===== config.mk =====
export PLATFORM = ihp-sg13g2
export DESIGN_NAME = fpu_seq_ctrl
export DESIGN_NICKNAME = d
export VERILOG_FILES = /design/src/rtl/fpu_seq_ctrl.sv
export SDC_FILE = /design/constraint.sdc
export NUM_CORES = 1
export LEC_CHECK = 0
export ABC_AREA = 0
export BUFFER_PORTS_ARGS = -buffer_cell sg13g2_buf_2
export CORE_AREA = 18 18 128 131
export DETAILED_ROUTE_END_ITERATION = 10
export DIE_AREA = 0 0 146 149
export PLACE_DENSITY = 0.8
export SLEW_MARGIN = 20
export SYNTH_ARGS = -nofsm -noshare
export SYNTH_HDL_FRONTEND = slang
export SYNTH_SLANG_ARGS = --single-unit

===== constraint.sdc =====
create_clock -name clk -period 1.9 [get_ports clk]
set_input_delay 0.285 -clock clk [delete_from_list [all_inputs] [get_ports clk]]
set_output_delay 0.285 -clock clk [all_outputs]
set_load 0.05 [all_outputs]

===== src/rtl/fpu_seq_ctrl.sv =====
// Sequencer/scoreboard for a multi-cycle FP unit: one op in flight, per-op latency
// countdown, writeback strobe, busy-register hazard detection and sticky exception flags.
module fpu_seq_ctrl #(
  parameter int unsigned LAT_ADD   = 2,
  parameter int unsigned LAT_MUL   = 3,
  parameter int unsigned LAT_DIV   = 8,
  parameter int unsigned DBL_EXTRA = 1
) (
  input  logic       clk,
  input  logic       rst_n,
  input  logic       req_valid,
  input  logic [1:0] req_op,
  input  logic       req_dbl,
  input  logic [4:0] req_fd,
  output logic       req_stall,
  input  logic       chk_rd_en,
  input  logic [4:0] chk_rd_a,
  input  logic [4:0] chk_rd_b,
  input  logic       chk_wr_en,
  input  logic [4:0] chk_wr,
  output logic       chk_stall,
  output logic       fpu_start,
  output logic [1:0] fpu_op,
  output logic       fpu_dbl,
  input  logic [7:0] fpu_status,
  output logic       wb_en,
  output logic [4:0] wb_fd,
  output logic       wb_dbl,
  input  logic       clr_flags,
  output logic [7:0] sticky_flags
);

  typedef enum logic [1:0] {
    S_IDLE,
    S_BUSY,
    S_WB
  } state_t;

  state_t      r_state;
  state_t      w_state_nxt;
  logic [3:0]  r_cnt;
  logic [3:0]  w_cnt_nxt;
  logic [3:0]  w_lat;
  logic        w_accept;
  logic [31:0] r_busy;
  logic [1:0]  r_op;
  logic        r_dbl;
  logic [4:0]  r_fd;
  logic [7:0]  r_sticky;

  function automatic logic [3:0] f_lat(input logic [1:0] op, input logic dbl);
    int unsigned l;
    case (op)
      2'b00, 2'b01: l = LAT_ADD;
      2'b10:        l = LAT_MUL;
      default:      l = LAT_DIV;
    endcase
    if (dbl) l = l + DBL_EXTRA;
    if (l > 15) l = 15;
    return 4'(l);
  endfunction

  // A double occupies fd and fd+1; the 5-bit increment wraps 31 -> 0.
  function automatic logic [31:0] f_mask(input logic [4:0] fd, input logic dbl);
    logic [31:0] m;
    logic [4:0]  nx;
    m     = '0;
    nx    = fd + 5'd1;
    m[fd] = 1'b1;
    if (dbl) m[nx] = 1'b1;
    return m;
  endfunction

  always_comb begin
    w_state_nxt = r_state;
    w_cnt_nxt   = r_cnt;
    w_accept    = 1'b0;
    w_lat       = f_lat(req_op, req_dbl);
    case (r_state)
      S_IDLE: begin
        if (req_valid) begin
          w_accept = 1'b1;
          if (w_lat <= 4'd1) begin
            w_state_nxt = S_WB;
            w_cnt_nxt   = '0;
          end else begin
            w_state_nxt = S_BUSY;
            w_cnt_nxt   = w_lat - 4'd1;
          end
        end
      end
      S_BUSY: begin
        w_cnt_nxt = r_cnt - 4'd1;
        if (r_cnt == 4'd1) w_state_nxt = S_WB;
      end
      S_WB:    w_state_nxt = S_IDLE;
      default: w_state_nxt = S_IDLE;
    endcase
  end

  always_ff @(posedge clk or negedge rst_n) begin
    if (!rst_n) begin
      r_state  <= S_IDLE;
      r_cnt    <= '0;
      r_busy   <= '0;
      r_op     <= '0;
      r_dbl    <= 1'b0;
      r_fd     <= '0;
      r_sticky <= '0;
    end else begin
      r_state <= w_state_nxt;
      r_cnt   <= w_cnt_nxt;
      if (w_accept) begin
        r_op   <= req_op;
        r_dbl  <= req_dbl;
        r_fd   <= req_fd;
        r_busy <= r_busy | f_mask(req_fd, req_dbl);
      end else if (r_state == S_WB) begin
        r_busy <= r_busy & ~f_mask(r_fd, r_dbl);
      end
      if (clr_flags)              r_sticky <= '0;
      else if (r_state == S_WB)   r_sticky <= r_sticky | fpu_status;
    end
  end

  assign fpu_start    = w_accept & rst_n;
  assign req_stall    = req_valid & (r_state != S_IDLE);
  assign wb_en        = (r_state == S_WB);
  assign fpu_op       = r_op;
  assign fpu_dbl      = r_dbl;
  assign wb_fd        = r_fd;
  assign wb_dbl       = r_dbl;
  assign sticky_flags = r_sticky;
  assign chk_stall    = (chk_rd_en & (r_busy[chk_rd_a] | r_busy[chk_rd_b]))
                      | (chk_wr_en & r_busy[chk_wr]);

endmodule


===== ihp-sg13g2_excerpts/config.mk =====
# Excerpt of ihp-sg13g2/config.mk
# A value set with ?= is a default, which the design's own settings replace.
export DONT_USE_CELLS += \
sg13g2_lgcp_1 \
sg13g2_sighold \
sg13g2_slgcp_1 \
sg13g2_dfrbp_2
export CORE_MARGIN ?= 17.5
export PLACE_DENSITY ?= 0.65
export MIN_ROUTING_LAYER    ?= Metal2
export MAX_ROUTING_LAYER    ?= Metal5

===== ihp-sg13g2_excerpts/tech.lef =====
# Excerpt of ihp-sg13g2/lef/sg13g2_tech.lef
LAYER Metal1
  TYPE ROUTING ;
  DIRECTION HORIZONTAL ;
  PITCH 0.42 ;
  WIDTH 0.16 ;
END Metal1
LAYER Metal2
  TYPE ROUTING ;
  DIRECTION VERTICAL ;
  PITCH 0.48 ;
  WIDTH 0.20 ;
END Metal2
LAYER Metal3
  TYPE ROUTING ;
  DIRECTION HORIZONTAL ;
  PITCH 0.42 ;
  WIDTH 0.20 ;
END Metal3
LAYER Metal4
  TYPE ROUTING ;
  DIRECTION VERTICAL ;
  PITCH 0.48 ;
  WIDTH 0.20 ;
END Metal4
LAYER Metal5
  TYPE ROUTING ;
  DIRECTION HORIZONTAL ;
  PITCH 0.42 ;
  WIDTH 0.20 ;
END Metal5
# Excerpt of ihp-sg13g2/lef/sg13g2_stdcell.lef
SITE CoreSite
  CLASS CORE ;
  SIZE 0.48 BY 3.78 ;
END CoreSite

===== ihp-sg13g2_excerpts/setRC.tcl =====
# Excerpt of ihp-sg13g2/setRC.tcl
# Resistance in kohm and capacitance in pF, per um of wire. Final timing uses extracted values instead.
set_layer_rc -layer Metal2 -resistance 2.53519E-03 -capacitance 1.69121E-04
set_layer_rc -layer Metal3 -resistance 1.54329E-03 -capacitance 1.82832E-04
set_layer_rc -layer Metal4 -resistance 6.31424E-04 -capacitance 1.66454E-04
set_layer_rc -layer Metal5 -resistance 6.84051E-04 -capacitance 8.57431E-05
set_wire_rc -signal -resistance 2.07259E-03 -capacitance 1.73072E-04
set_wire_rc -clock -resistance 2.48603E-03 -capacitance 1.44812E-04

===== ihp-sg13g2_excerpts/cells.lib =====
/* Excerpt of the cell library that the flow read, with its values unchanged. Cells: for some kinds
   of gate, the type with the most total area after synthesis of run 1. It also covers part of the
   worst setup path after synthesis of run 1. Some of that path's arcs have their delay table, in
   full. Of an arc's conditions, only those that set its delay on the path are kept. The other
   tables are samples, cut to their first index points. Other cells, attributes and tables are
   omitted. */
/* ihp-sg13g2/lib/sg13g2_stdcell_typ_1p20V_25C.lib */
library (sg13g2_stdcell_typ_1p20V_25C) {
  delay_model : table_lookup;
  capacitive_load_unit (1,pf);
  leakage_power_unit : "1pW";
  time_unit : "1ns";
  voltage_unit : "1V";
  nom_temperature : 25;
  nom_voltage : 1.2;
  operating_conditions (sg13g2_stdcell_typ_1p20V_25C) {
    process : 1;
    temperature : 25;
    voltage : 1.2;
  }
  power_lut_template (POWER_7x7ds1) {
    variable_1 : input_transition_time;
    variable_2 : total_output_net_capacitance;
  }
  lu_table_template (TIMING_DELAY_7x7ds1) {
    variable_1 : input_net_transition;
    variable_2 : total_output_net_capacitance;
  }
  power_lut_template (passive_POWER_7x1ds1) {
    variable_1 : input_transition_time;
  }
  cell (sg13g2_a21o_1) {
    area : 12.7008;
    pin (X) {
      direction : "output";
      function : "((A1*A2)+B1)";
      timing () {
        related_pin : "B1";
        timing_sense : positive_unate;
        timing_type : combinational;
        when : "(A1 * !A2)";
        cell_fall (TIMING_DELAY_7x7ds1) {
          index_1 ("0.0186, 0.0966, 0.174, 0.3294, 0.6408, 1.263, 2.5074");
          index_2 ("0.001, 0.0234, 0.039, 0.0648, 0.108, 0.18, 0.3");
          values ( \
            "0.0901402, 0.154753, 0.190701, 0.248833, 0.345181, 0.505336, 0.771759", \
            "0.12255, 0.187535, 0.223801, 0.282021, 0.378277, 0.538487, 0.805015", \
            "0.146158, 0.212662, 0.249121, 0.307515, 0.404032, 0.564307, 0.83072", \
            "0.180788, 0.24963, 0.286374, 0.344934, 0.441959, 0.602351, 0.869126", \
            "0.228856, 0.303456, 0.340949, 0.39918, 0.496167, 0.656833, 0.923722", \
            "0.291131, 0.376099, 0.414691, 0.472539, 0.569275, 0.729958, 0.997325", \
            "0.370661, 0.475097, 0.517637, 0.578478, 0.676273, 0.835808, 1.10286" \
          );
        }
      }
    }
    pin (A1) {
      direction : "input";
      capacitance : 0.00271758;
    }
    pin (A2) {
      direction : "input";
      capacitance : 0.00280734;
    }
    pin (B1) {
      direction : "input";
      capacitance : 0.00263163;
    }
  }
  cell (sg13g2_buf_8) {
    area : 23.5872;
    pin (X) {
      direction : "output";
      function : "A";
      timing () {
        related_pin : "A";
        timing_sense : positive_unate;
        timing_type : combinational;
        cell_rise (TIMING_DELAY_7x7ds1) {
          index_1 ("0.0186, 0.0966, 0.174, 0.3294, 0.6408, 1.263, 2.5074");
          index_2 ("0.001, 0.1872, 0.312, 0.5184, 0.864, 1.44, 2.4");
          values ( \
            "0.0558704, 0.128711, 0.172578, 0.244419, 0.365035, 0.565099, 0.898737", \
            "0.0936785, 0.167695, 0.211413, 0.283443, 0.403843, 0.604508, 0.938082", \
            "0.118276, 0.194256, 0.23788, 0.309986, 0.430223, 0.630608, 0.964049", \
            "0.153844, 0.234287, 0.277558, 0.348997, 0.468887, 0.668695, 1.00243", \
            "0.202884, 0.292883, 0.335451, 0.406911, 0.526009, 0.725633, 1.05896", \
            "0.269509, 0.377137, 0.419155, 0.489546, 0.608051, 0.806617, 1.13888", \
            "0.359444, 0.487487, 0.536873, 0.606497, 0.725066, 0.923544, 1.25452" \
          );
        }
      }
    }
    pin (A) {
      direction : "input";
      capacitance : 0.00856578;
    }
  }
  cell (sg13g2_dfrbpq_1) {
    area : 48.9888;
    cell_leakage_power : 510.516;
    pin (Q) {
      direction : "output";
      function : "IQ";
    }
    pin (CLK) {
      direction : "input";
      capacitance : 0.00276968;
      internal_power () {
        rise_power (passive_POWER_7x1ds1) {
          index_1 ("0.0186, 0.0966, 0.174");
          values ( \
            "0.0110468, 0.0106605, 0.0106869" \
          );
        }
      }
    }
    pin (D) {
      direction : "input";
      capacitance : 0.00141962;
    }
    pin (RESET_B) {
      direction : "input";
      capacitance : 0.00508666;
    }
    ff (IQ,IQN) {
      clear : "RESET_B'";
      clocked_on : "CLK";
      next_state : "D";
    }
  }
  cell (sg13g2_mux2_1) {
    area : 18.144;
    cell_leakage_power : 246.339;
    pin (X) {
      direction : "output";
      function : "(!S*A0)+(S*A1)";
      internal_power () {
        related_pin : "S";
        rise_power (POWER_7x7ds1) {
          index_1 ("0.0186, 0.0966, 0.174");
          index_2 ("0.001, 0.0234");
          values ( \
            "0.00907677, 0.00945737", \
            "0.00898543, 0.00934673", \
            "0.00895423, 0.00924473" \
          );
        }
      }
    }
    pin (A0) {
      direction : "input";
      capacitance : 0.00278055;
    }
    pin (A1) {
      direction : "input";
      capacitance : 0.00288461;
    }
    pin (S) {
      direction : "input";
      capacitance : 0.00505031;
    }
  }
  cell (sg13g2_mux4_1) {
    area : 38.1024;
    pin (X) {
      direction : "output";
      function : "(A0*(!S0*!S1))+(A1*(S0*!S1))+(A2*(!S0*S1))+(A3*(S0*S1))";
      timing () {
        related_pin : "A3";
        timing_sense : positive_unate;
        timing_type : combinational;
        cell_fall (TIMING_DELAY_7x7ds1) {
          index_1 ("0.0186, 0.0966, 0.174, 0.3294, 0.6408, 1.263, 2.5074");
          index_2 ("0.001, 0.0234, 0.039, 0.0648, 0.108, 0.18, 0.3");
          values ( \
            "0.171646, 0.252591, 0.292632, 0.35304, 0.450289, 0.609899, 0.875172", \
            "0.202228, 0.283032, 0.323331, 0.383775, 0.480932, 0.640871, 0.905893", \
            "0.227146, 0.308496, 0.348614, 0.409296, 0.506531, 0.666243, 0.931639", \
            "0.267934, 0.351823, 0.392339, 0.453465, 0.551104, 0.710953, 0.976282", \
            "0.329568, 0.418673, 0.460433, 0.522594, 0.620875, 0.781179, 1.04643", \
            "0.412592, 0.512076, 0.556659, 0.621203, 0.719968, 0.880527, 1.14614", \
            "0.519973, 0.63789, 0.687234, 0.755539, 0.857572, 1.0203, 1.2863" \
          );
        }
      }
    }
    pin (A0) {
      direction : "input";
      capacitance : 0.0027824;
    }
    pin (A1) {
      direction : "input";
      capacitance : 0.00275974;
    }
    pin (A2) {
      direction : "input";
      capacitance : 0.00278105;
    }
    pin (A3) {
      direction : "input";
      capacitance : 0.00284281;
    }
    pin (S0) {
      direction : "input";
      capacitance : 0.00824878;
    }
    pin (S1) {
      direction : "input";
      capacitance : 0.00501805;
    }
  }
  cell (sg13g2_nor2_1) {
    area : 7.2576;
    cell_leakage_power : 82.9235;
    pin (Y) {
      direction : "output";
      function : "!(A+B)";
    }
    pin (A) {
      direction : "input";
      capacitance : 0.00304068;
    }
    pin (B) {
      direction : "input";
      capacitance : 0.00291906;
    }
  }
  cell (sg13g2_o21ai_1) {
    area : 9.072;
    cell_leakage_power : 126.64;
    pin (Y) {
      direction : "output";
      function : "!((A1+A2)*B1)";
    }
    pin (A1) {
      direction : "input";
      capacitance : 0.00337155;
    }
    pin (A2) {
      direction : "input";
      capacitance : 0.0033406;
    }
    pin (B1) {
      direction : "input";
      capacitance : 0.00320963;
    }
  }
}

-- Cells and area after synthesis of run 1, for the excerpt's cell types
- cells by type (cell type ; number ; total area (sq um)):
    dfrbpq_1 ; 54 ; 2645.4
    mux2_1 ; 39 ; 707.6
    o21ai_1 ; 74 ; 671.3
    mux4_1 ; 10 ; 381.0
    nor2_1 ; 43 ; 312.1
    buf_8 ; 5 ; 117.9
    a21o_1 ; 3 ; 38.1
    types not in the excerpt (23) ; 168 ; 1654.3
    all cells ; 396 ; 6527.8

-- Cell delays on the worst setup path before layout of run 1
OpenSTA, ideal clock, no wires.
- kind: input to output
- input arrival: 0.2850 ns
- arcs (cell type ; arc ; edge in and out ; input slew (ns) ; fanout ; load (pF) ; arc delay (ns) ; output arrival (ns)):
    buf_8 ; A -> X ; rise -> rise ; 0.0000 ; 8 ; 0.0596 ; 0.0697 ; 0.3547
    mux4_1 ; S0 -> X ; rise -> fall ; 0.0420 ; 1 ; 0.0028 ; 0.2132 ; 0.5679
    mux4_1 ; A3 -> X ; fall -> fall ; 0.0379 ; 1 ; 0.0028 ; 0.1859 ; 0.7538
    mux2_1 ; A1 -> X ; fall -> fall ; 0.0380 ; 1 ; 0.0025 ; 0.1099 ; 0.8637
    and2_1 ; B -> X ; fall -> fall ; 0.0342 ; 1 ; 0.0026 ; 0.0726 ; 0.9363
    a21o_1 ; B1 -> X ; fall -> fall ; 0.0203 ; 1 ; 0.0500 ; 0.2162 ; 1.1525
- arrival: 1.1525 ns
- required time: 1.6150 ns
- setup slack: 0.4625 ns

==> impl_metrics.json, run 1 <==
{
  "syn_avg_cell_area_um2": 16.5,
  "worst_pin_slew_ns": 0.313,
  "ys_seq_elements": 54,
  "port_buffers": 57,
  "h-tree-depth": 3,
  "ir_worst_vdd_v": 0.00538,
  "cp-start-kind": "primary input",
  "detail-route-antenna-nets": 0,
  "grt_max_degree": 9,
  "cp_num_buf_inv": 3,
  "p_leak_nw": 354,
  "required_ns": 1.62,
  "hold_buffers": 0,
  "viasPerCell": 7.08,
  "tns_ns": 0,
  "worstSetupPathType": "primary input to output port",
  "synth_top_area_share_pct": 40.5,
  "grt_pass1_vias": 3231,
  "area_growth_pct": 5.84,
  "wirelength_um": 13400,
  "hp-start": "clr_flags",
  "synth_cell_types": 30,
  "nets": 496,
  "core_um2": 12000,
  "post-place-ws_ns": 0.194,
  "min_path_type": "primary input to flip-flop",
  "grt_pass1_wl_um": 20900,
  "yosysWarnings": 1,
  "clk_path_buf_depth": 2,
  "fin_area_um2": 6910,
  "syn_inst": 396,
  "drv_fanout": 0,
  "cp_max_fo": 8,
  "synth_common_cells": "o21ai_1, dfrbpq_1, nor2_1",
  "dieArea_um2": 21800,
  "synth-seq-area-share_pct": 40.5,
  "cellPowerDensity_nw_per_um2": 561,
  "num_rows": 29,
  "worst_r2r_path_depth": 7,
  "antenna_found_initial": 0,
  "setup_violations": 0,
  "slowest_stage": "buf_1",
  "path_common_cell": "buf_2",
  "cts_tree": "built",
  "max_freq_mhz": 587,
  "p_int_mw": 2.62,
  "rsz0062_at_grt": "no",
  "layout_min_cycle_time_ns": 1.70,
  "ioPinCount": 58,
  "synth_area_um2": 6530,
  "dp_hpwl_um": 10900,
  "vias": 3251,
  "postCtsSetupRepairBufs": 0,
  "diodes": 0,
  "crit_chain": "buf_2, buf_1, mux2_1, nor2_1, nor4_1, a22oi_1, nand4_1, a21o_1, buf_2",
  "track_usage_pct": 8.58,
  "drv_slew": 0,
  "switchingPower_mw": 1.25,
  "die_width_um": 146,
  "overflow": 0,
  "whs_path_depth": 2,
  "ctsResizeCount": 0,
  "syn_nets": 433,
  "wire_per_inst_um": 29.3,
  "taps": 0,
  "hold_end": "sticky_flags[5]$_DFFE_PN0P_",
  "p_comb_share_pct": 31.6,
  "skew_ns": 0.00880,
  "cts_buffers": 9,
  "cp-startpoint": "chk_rd_b[2]",
  "yosys.area.top_type": "dfrbpq_1",
  "synth.most_common_cell": "o21ai_1",
  "clock-sinks": 54,
  "cpPeakStageDelay_ns": 0.21,
  "status": "completed",
  "end_kind": "output port",
  "drive_gt1_share_pct": 17.9,
  "r2r_slack_ns": 0.62,
  "ys.flop_type": "dfrbpq_1",
  "clk_pin_slew_ns": 0.05,
  "hold_viol": 0,
  "start_util_pct": 54.4,
  "firstDrtPassIters": 4,
  "drc": 0,
  "r2r-start": "r_state[0]$_DFFE_PN0P_",
  "synth_area_leaders": "dfrbpq_1, mux2_1, o21ai_1, mux4_1, nor2_1",
  "seq_power_share_pct": 57.7,
  "drtIter0Drc": 190,
  "place_area_um2": 6770,
  "root_buffer": "buf_4",
  "fin_crit_sh_pct": 89.7,
  "r2r_end": "r_busy[31]$_DFFE_PN0P_",
  "maxCapViolCount": 0,
  "crit_arrival_ns": 1.42,
  "sw_frac_of_total_pct": 32.3,
  "finalWeightedCongestion": 0.527,
  "insertion_delay_ns": 0.24,
  "die_y_um": 149,
  "clkPwrFrac_pct": 10.7,
  "path_delay_family": "buffers and inverters",
  "slew_headroom_pct": 87.5,
  "fin_ws_ns": 0.196
}
==> layout make-up <==
class / instances / area (um^2)
clock inverters: 2 / 10.9
inverters: 16 / 92.5
repair buffers: 77 / 666
multi-input cells: 301 / 3360
fillers: 668 / 5090
flip-flops and latches: 54 / 2650
clock buffers: 9 / 131
==> routing by layer <==
metal	track usage, %	wire length, um
Metal5	0	0
Metal4	0.613	819
Metal3	12.9	6040
Metal2	22.1	6580
==> metrics by stage <==
| step | instances | utilization [%] | power [mW] | hold WS [ns] |
|---|---|---|---|---|
| after floorplan | 396 | - | 3.12 | 0.268 |
| after global placement | 448 | 56.4 | 3.42 | 0.269 |
| after detailed placement | 448 | 56.4 | 3.46 | 0.275 |
| after CTS | 459 | 57.6 | 3.87 | 0.210 |
| after global routing | 459 | 57.6 | 4.06 | 0.202 |
| final | 459 | 57.6 | 3.88 | 0.222 |
==> worst max-delay path by stage <==
stage / to / slack [ns] / cells after the start
finish: chk_stall / 0.20 / 9
global route: chk_stall / 0.08 / 9
CTS: chk_stall / 0.19 / 9
detailed placement: chk_stall / 0.19 / 9
global placement: chk_stall / 0.24 / 9
floorplan: chk_stall / 0.46 / 6
==> power by group through the flow <==
stage	sequential (mW)	clock, mW	combinational (mW)
global placement	2.25	0	1.17
global route	2.27	0.460	1.33
finish	2.24	0.414	1.22
CTS	2.23	0.421	1.21
floorplan	2.24	0	0.876
detailed placement	2.26	0	1.21
==> flip-flops by register name (all words and copies together), names as in the netlist <==
signal and flops:
sticky_flags 8, wb_fd 5, fpu_op 2, r_state 2
fpu_dbl 1, r_busy 32, r_cnt 4
==> cells in the final DEF (no fill, tap or decap) <==
cell / instances
inv_1: 15
mux4_1: 10
nor4_1: 7
o21ai_1: 74
nand4_1: 2
and2_1: 7
or2_1: 8
mux2_1: 39
nor2_1: 43
nand2_2: 6
nor3_2: 4
nand3_1: 7
nand2b_1: 16
buf_4: 9
inv_2: 3
and3_1: 3
a22oi_1: 12
or3_1: 1
buf_2: 59
dfrbpq_1: 54
xnor2_1: 1
a21o_1: 3
nor2b_1: 7
buf_1: 18
nand2_1: 25
nor3_1: 13
a21oi_1: 12
nor2b_2: 1
==> cell families after synthesis <==
| kind of cell | synth area share, % |
|---|---|
| AO/OA/AOI/OAI | 14.5 |
| XOR/XNOR | 0.222 |
| buffers and inverters | 7.95 |
| flip-flops | 40.5 |
| multiplexers | 16.7 |
| AND/OR/NAND/NOR | 20.1 |
==> worst register-to-register path: stages (launching register included) <==
cell,delay (ns)
dfrbpq_1,0.25
nor2b_2,0.13
and2_1,0.19
buf_2,0.17
nand2_2,0.17
o21ai_1,0.13
o21ai_1,0.07
inv_1,0.04
Note: power is estimated with default switching activity, not from simulation.
==> run 2: changes to the inputs <==
--- a/config.mk
+++ b/config.mk
@@ -8,6 +8,8 @@
 export ABC_AREA = 0
 export BUFFER_PORTS_ARGS = -buffer_cell sg13g2_buf_2
 export CORE_AREA = 18 18 128 131
+export CTS_BUF_LIST = sg13g2_buf_8 sg13g2_buf_16
+export CTS_CLUSTER_DIAMETER = 60
 export DETAILED_ROUTE_END_ITERATION = 10
 export DIE_AREA = 0 0 146 149
 export PLACE_DENSITY = 0.8
==> impl_metrics.json, run 2 (synthesized netlist as in run 1, its figures left out) <==
{
  "largest_reg_flops": 32,
  "drv_slew": 0,
  "clk_pin_slew_ns": 0.03,
  "num_rows": 29,
  "fin_crit_sh_pct": 90.1,
  "ioPinCount": 58,
  "slew_headroom_pct": 88.1,
  "largest-register": "r_busy",
  "diodes": 0,
  "drc": 0,
  "dieArea_um2": 21800,
  "clk_path_buf_depth": 2,
  "worst_r2r_path_depth": 7,
  "drive_gt1_share_pct": 17.9,
  "detail-route-antenna-nets": 0,
  "hold_buffers": 0,
  "cp_max_fo": 8,
  "clock-sinks": 54,
  "start_util_pct": 54.4,
  "postCtsSetupRepairBufs": 0,
  "finalWeightedCongestion": 0.527,
  "area_growth_pct": 7.09,
  "hold_viol": 0,
  "status": "completed",
  "root_buffer": "buf_8",
  "whs_path_depth": 2,
  "layout_min_cycle_time_ns": 1.71,
  "max_freq_mhz": 584,
  "drv_fanout": 0,
  "drtIter0Drc": 218,
  "track_usage_pct": 8.56,
  "grt_pass1_vias": 3228,
  "final_common_cell": "o21ai_1",
  "worstSetupPathType": "primary input to output port",
  "overflow": 0,
  "taps": 0,
  "p_comb_share_pct": 30.0,
  "setup_violations": 0,
  "end_kind": "output port",
  "dp_hpwl_um": 10900,
  "seq_power_share_pct": 54.9,
  "tns_ns": 0,
  "crit_arrival_ns": 1.43,
  "core_um2": 12000,
  "insertion_delay_ns": 0.18,
  "wirelength_um": 13500,
  "skew_ns": 0.00371,
  "switchingPower_mw": 1.28,
  "min_path_type": "primary input to flip-flop",
  "sw_frac_of_total_pct": 31.4,
  "nets": 496,
  "port_buffers": 57,
  "required_ns": 1.62,
  "slowest_stage": "buf_1",
  "path_delay_family": "buffers and inverters",
  "cp_num_buf_inv": 3,
  "ir_worst_vdd_v": 0.00527,
  "die_width_um": 146,
  "die_y_um": 149,
  "cts_tree": "built",
  "final_cell_mix": "o21ai_1, buf_2, dfrbpq_1",
  "cellPowerDensity_nw_per_um2": 585,
  "h-tree-depth": 3,
  "grt_pass1_wl_um": 20900,
  "vias": 3215,
  "maxCapViolCount": 0,
  "clkPwrFrac_pct": 15.1,
  "grt_max_degree": 9,
  "wire_per_inst_um": 29.4,
  "cts_buffers": 9,
  "crit_chain": "buf_2, buf_1, mux2_1, nor2_1, nor4_1, a22oi_1, nand4_1, a21o_1, buf_2",
  "antenna_found_initial": 0,
  "p_int_mw": 2.80,
  "viasPerCell": 7.00,
  "path_common_cell": "buf_2",
  "cpPeakStageDelay_ns": 0.22,
  "worst_pin_slew_ns": 0.299,
  "ctsResizeCount": 0,
  "cp-start-kind": "primary input",
  "hold-worst-slack_ns": 0.283,
  "p_leak_nw": 352,
  "path_depth": 9,
  "firstDrtPassIters": 4,
  "rsz0062_at_grt": "no"
}
## run 2: worst paths after layout
kind	from	end	slack (ns)
max	chk_rd_b[2]	chk_stall	0.19
max in group asynchronous	rst_n	r_busy[6]$_DFFE_PN0P_	0.91
min	clr_flags	sticky_flags[5]$_DFFE_PN0P_	0.28
min reg2reg	sticky_flags[0]$_DFFE_PN0P_	sticky_flags[0]$_DFFE_PN0P_	0.29
max reg2reg	r_state[0]$_DFFE_PN0P_	r_busy[31]$_DFFE_PN0P_	0.63
min in group asynchronous	rst_n	sticky_flags[3]$_DFFE_PN0P_	0.34
## run 2: per-layer routing
layer / track usage, % / routed length, um / up-vias / share of wire, %
Metal2: 21.7 / 6630 / 1511 / 49
Metal1: - / - / 1576 / -
Metal4: 0.547 / 788 / 0 / 5.8
Metal5: 0 / 0 / - / 0
Metal3: 13.2 / 6060 / 128 / 45
## run 2: cell type report
type | instances | area [um^2]
fill | 662 | 5010
multi-input combinational | 301 | 3360
sequential | 54 | 2650
timing repair buffer | 77 | 666
clock buffer | 9 | 212
inverter | 16 | 92.5
clock inverter | 2 | 10.9
## run 2: power by group through the flow
stage / Sequential, mW / Clock (mW) / Combinational [mW]
final: 2.25 / 0.617 / 1.22
after global routing: 2.28 / 0.665 / 1.33
after CTS: 2.24 / 0.626 / 1.21
after detailed placement: 2.26 / 0 / 1.21
after global placement: 2.25 / 0 / 1.17
after floorplan: 2.24 / 0 / 0.876
## run 2: stage by stage
stage                     cell area [um^2]  power (mW)  utilization [%]  worst slack (ns)  cells
after floorplan                       6530        3.12                -             0.463    396
after global placement                6770        3.42             56.4             0.236    448
after detailed placement              6770        3.46             56.4             0.194    448
after CTS                             6990        4.08             58.3             0.188    459
after global routing                  6990        4.28             58.3            0.0820    459
final                                 6990        4.09             58.3             0.189    459
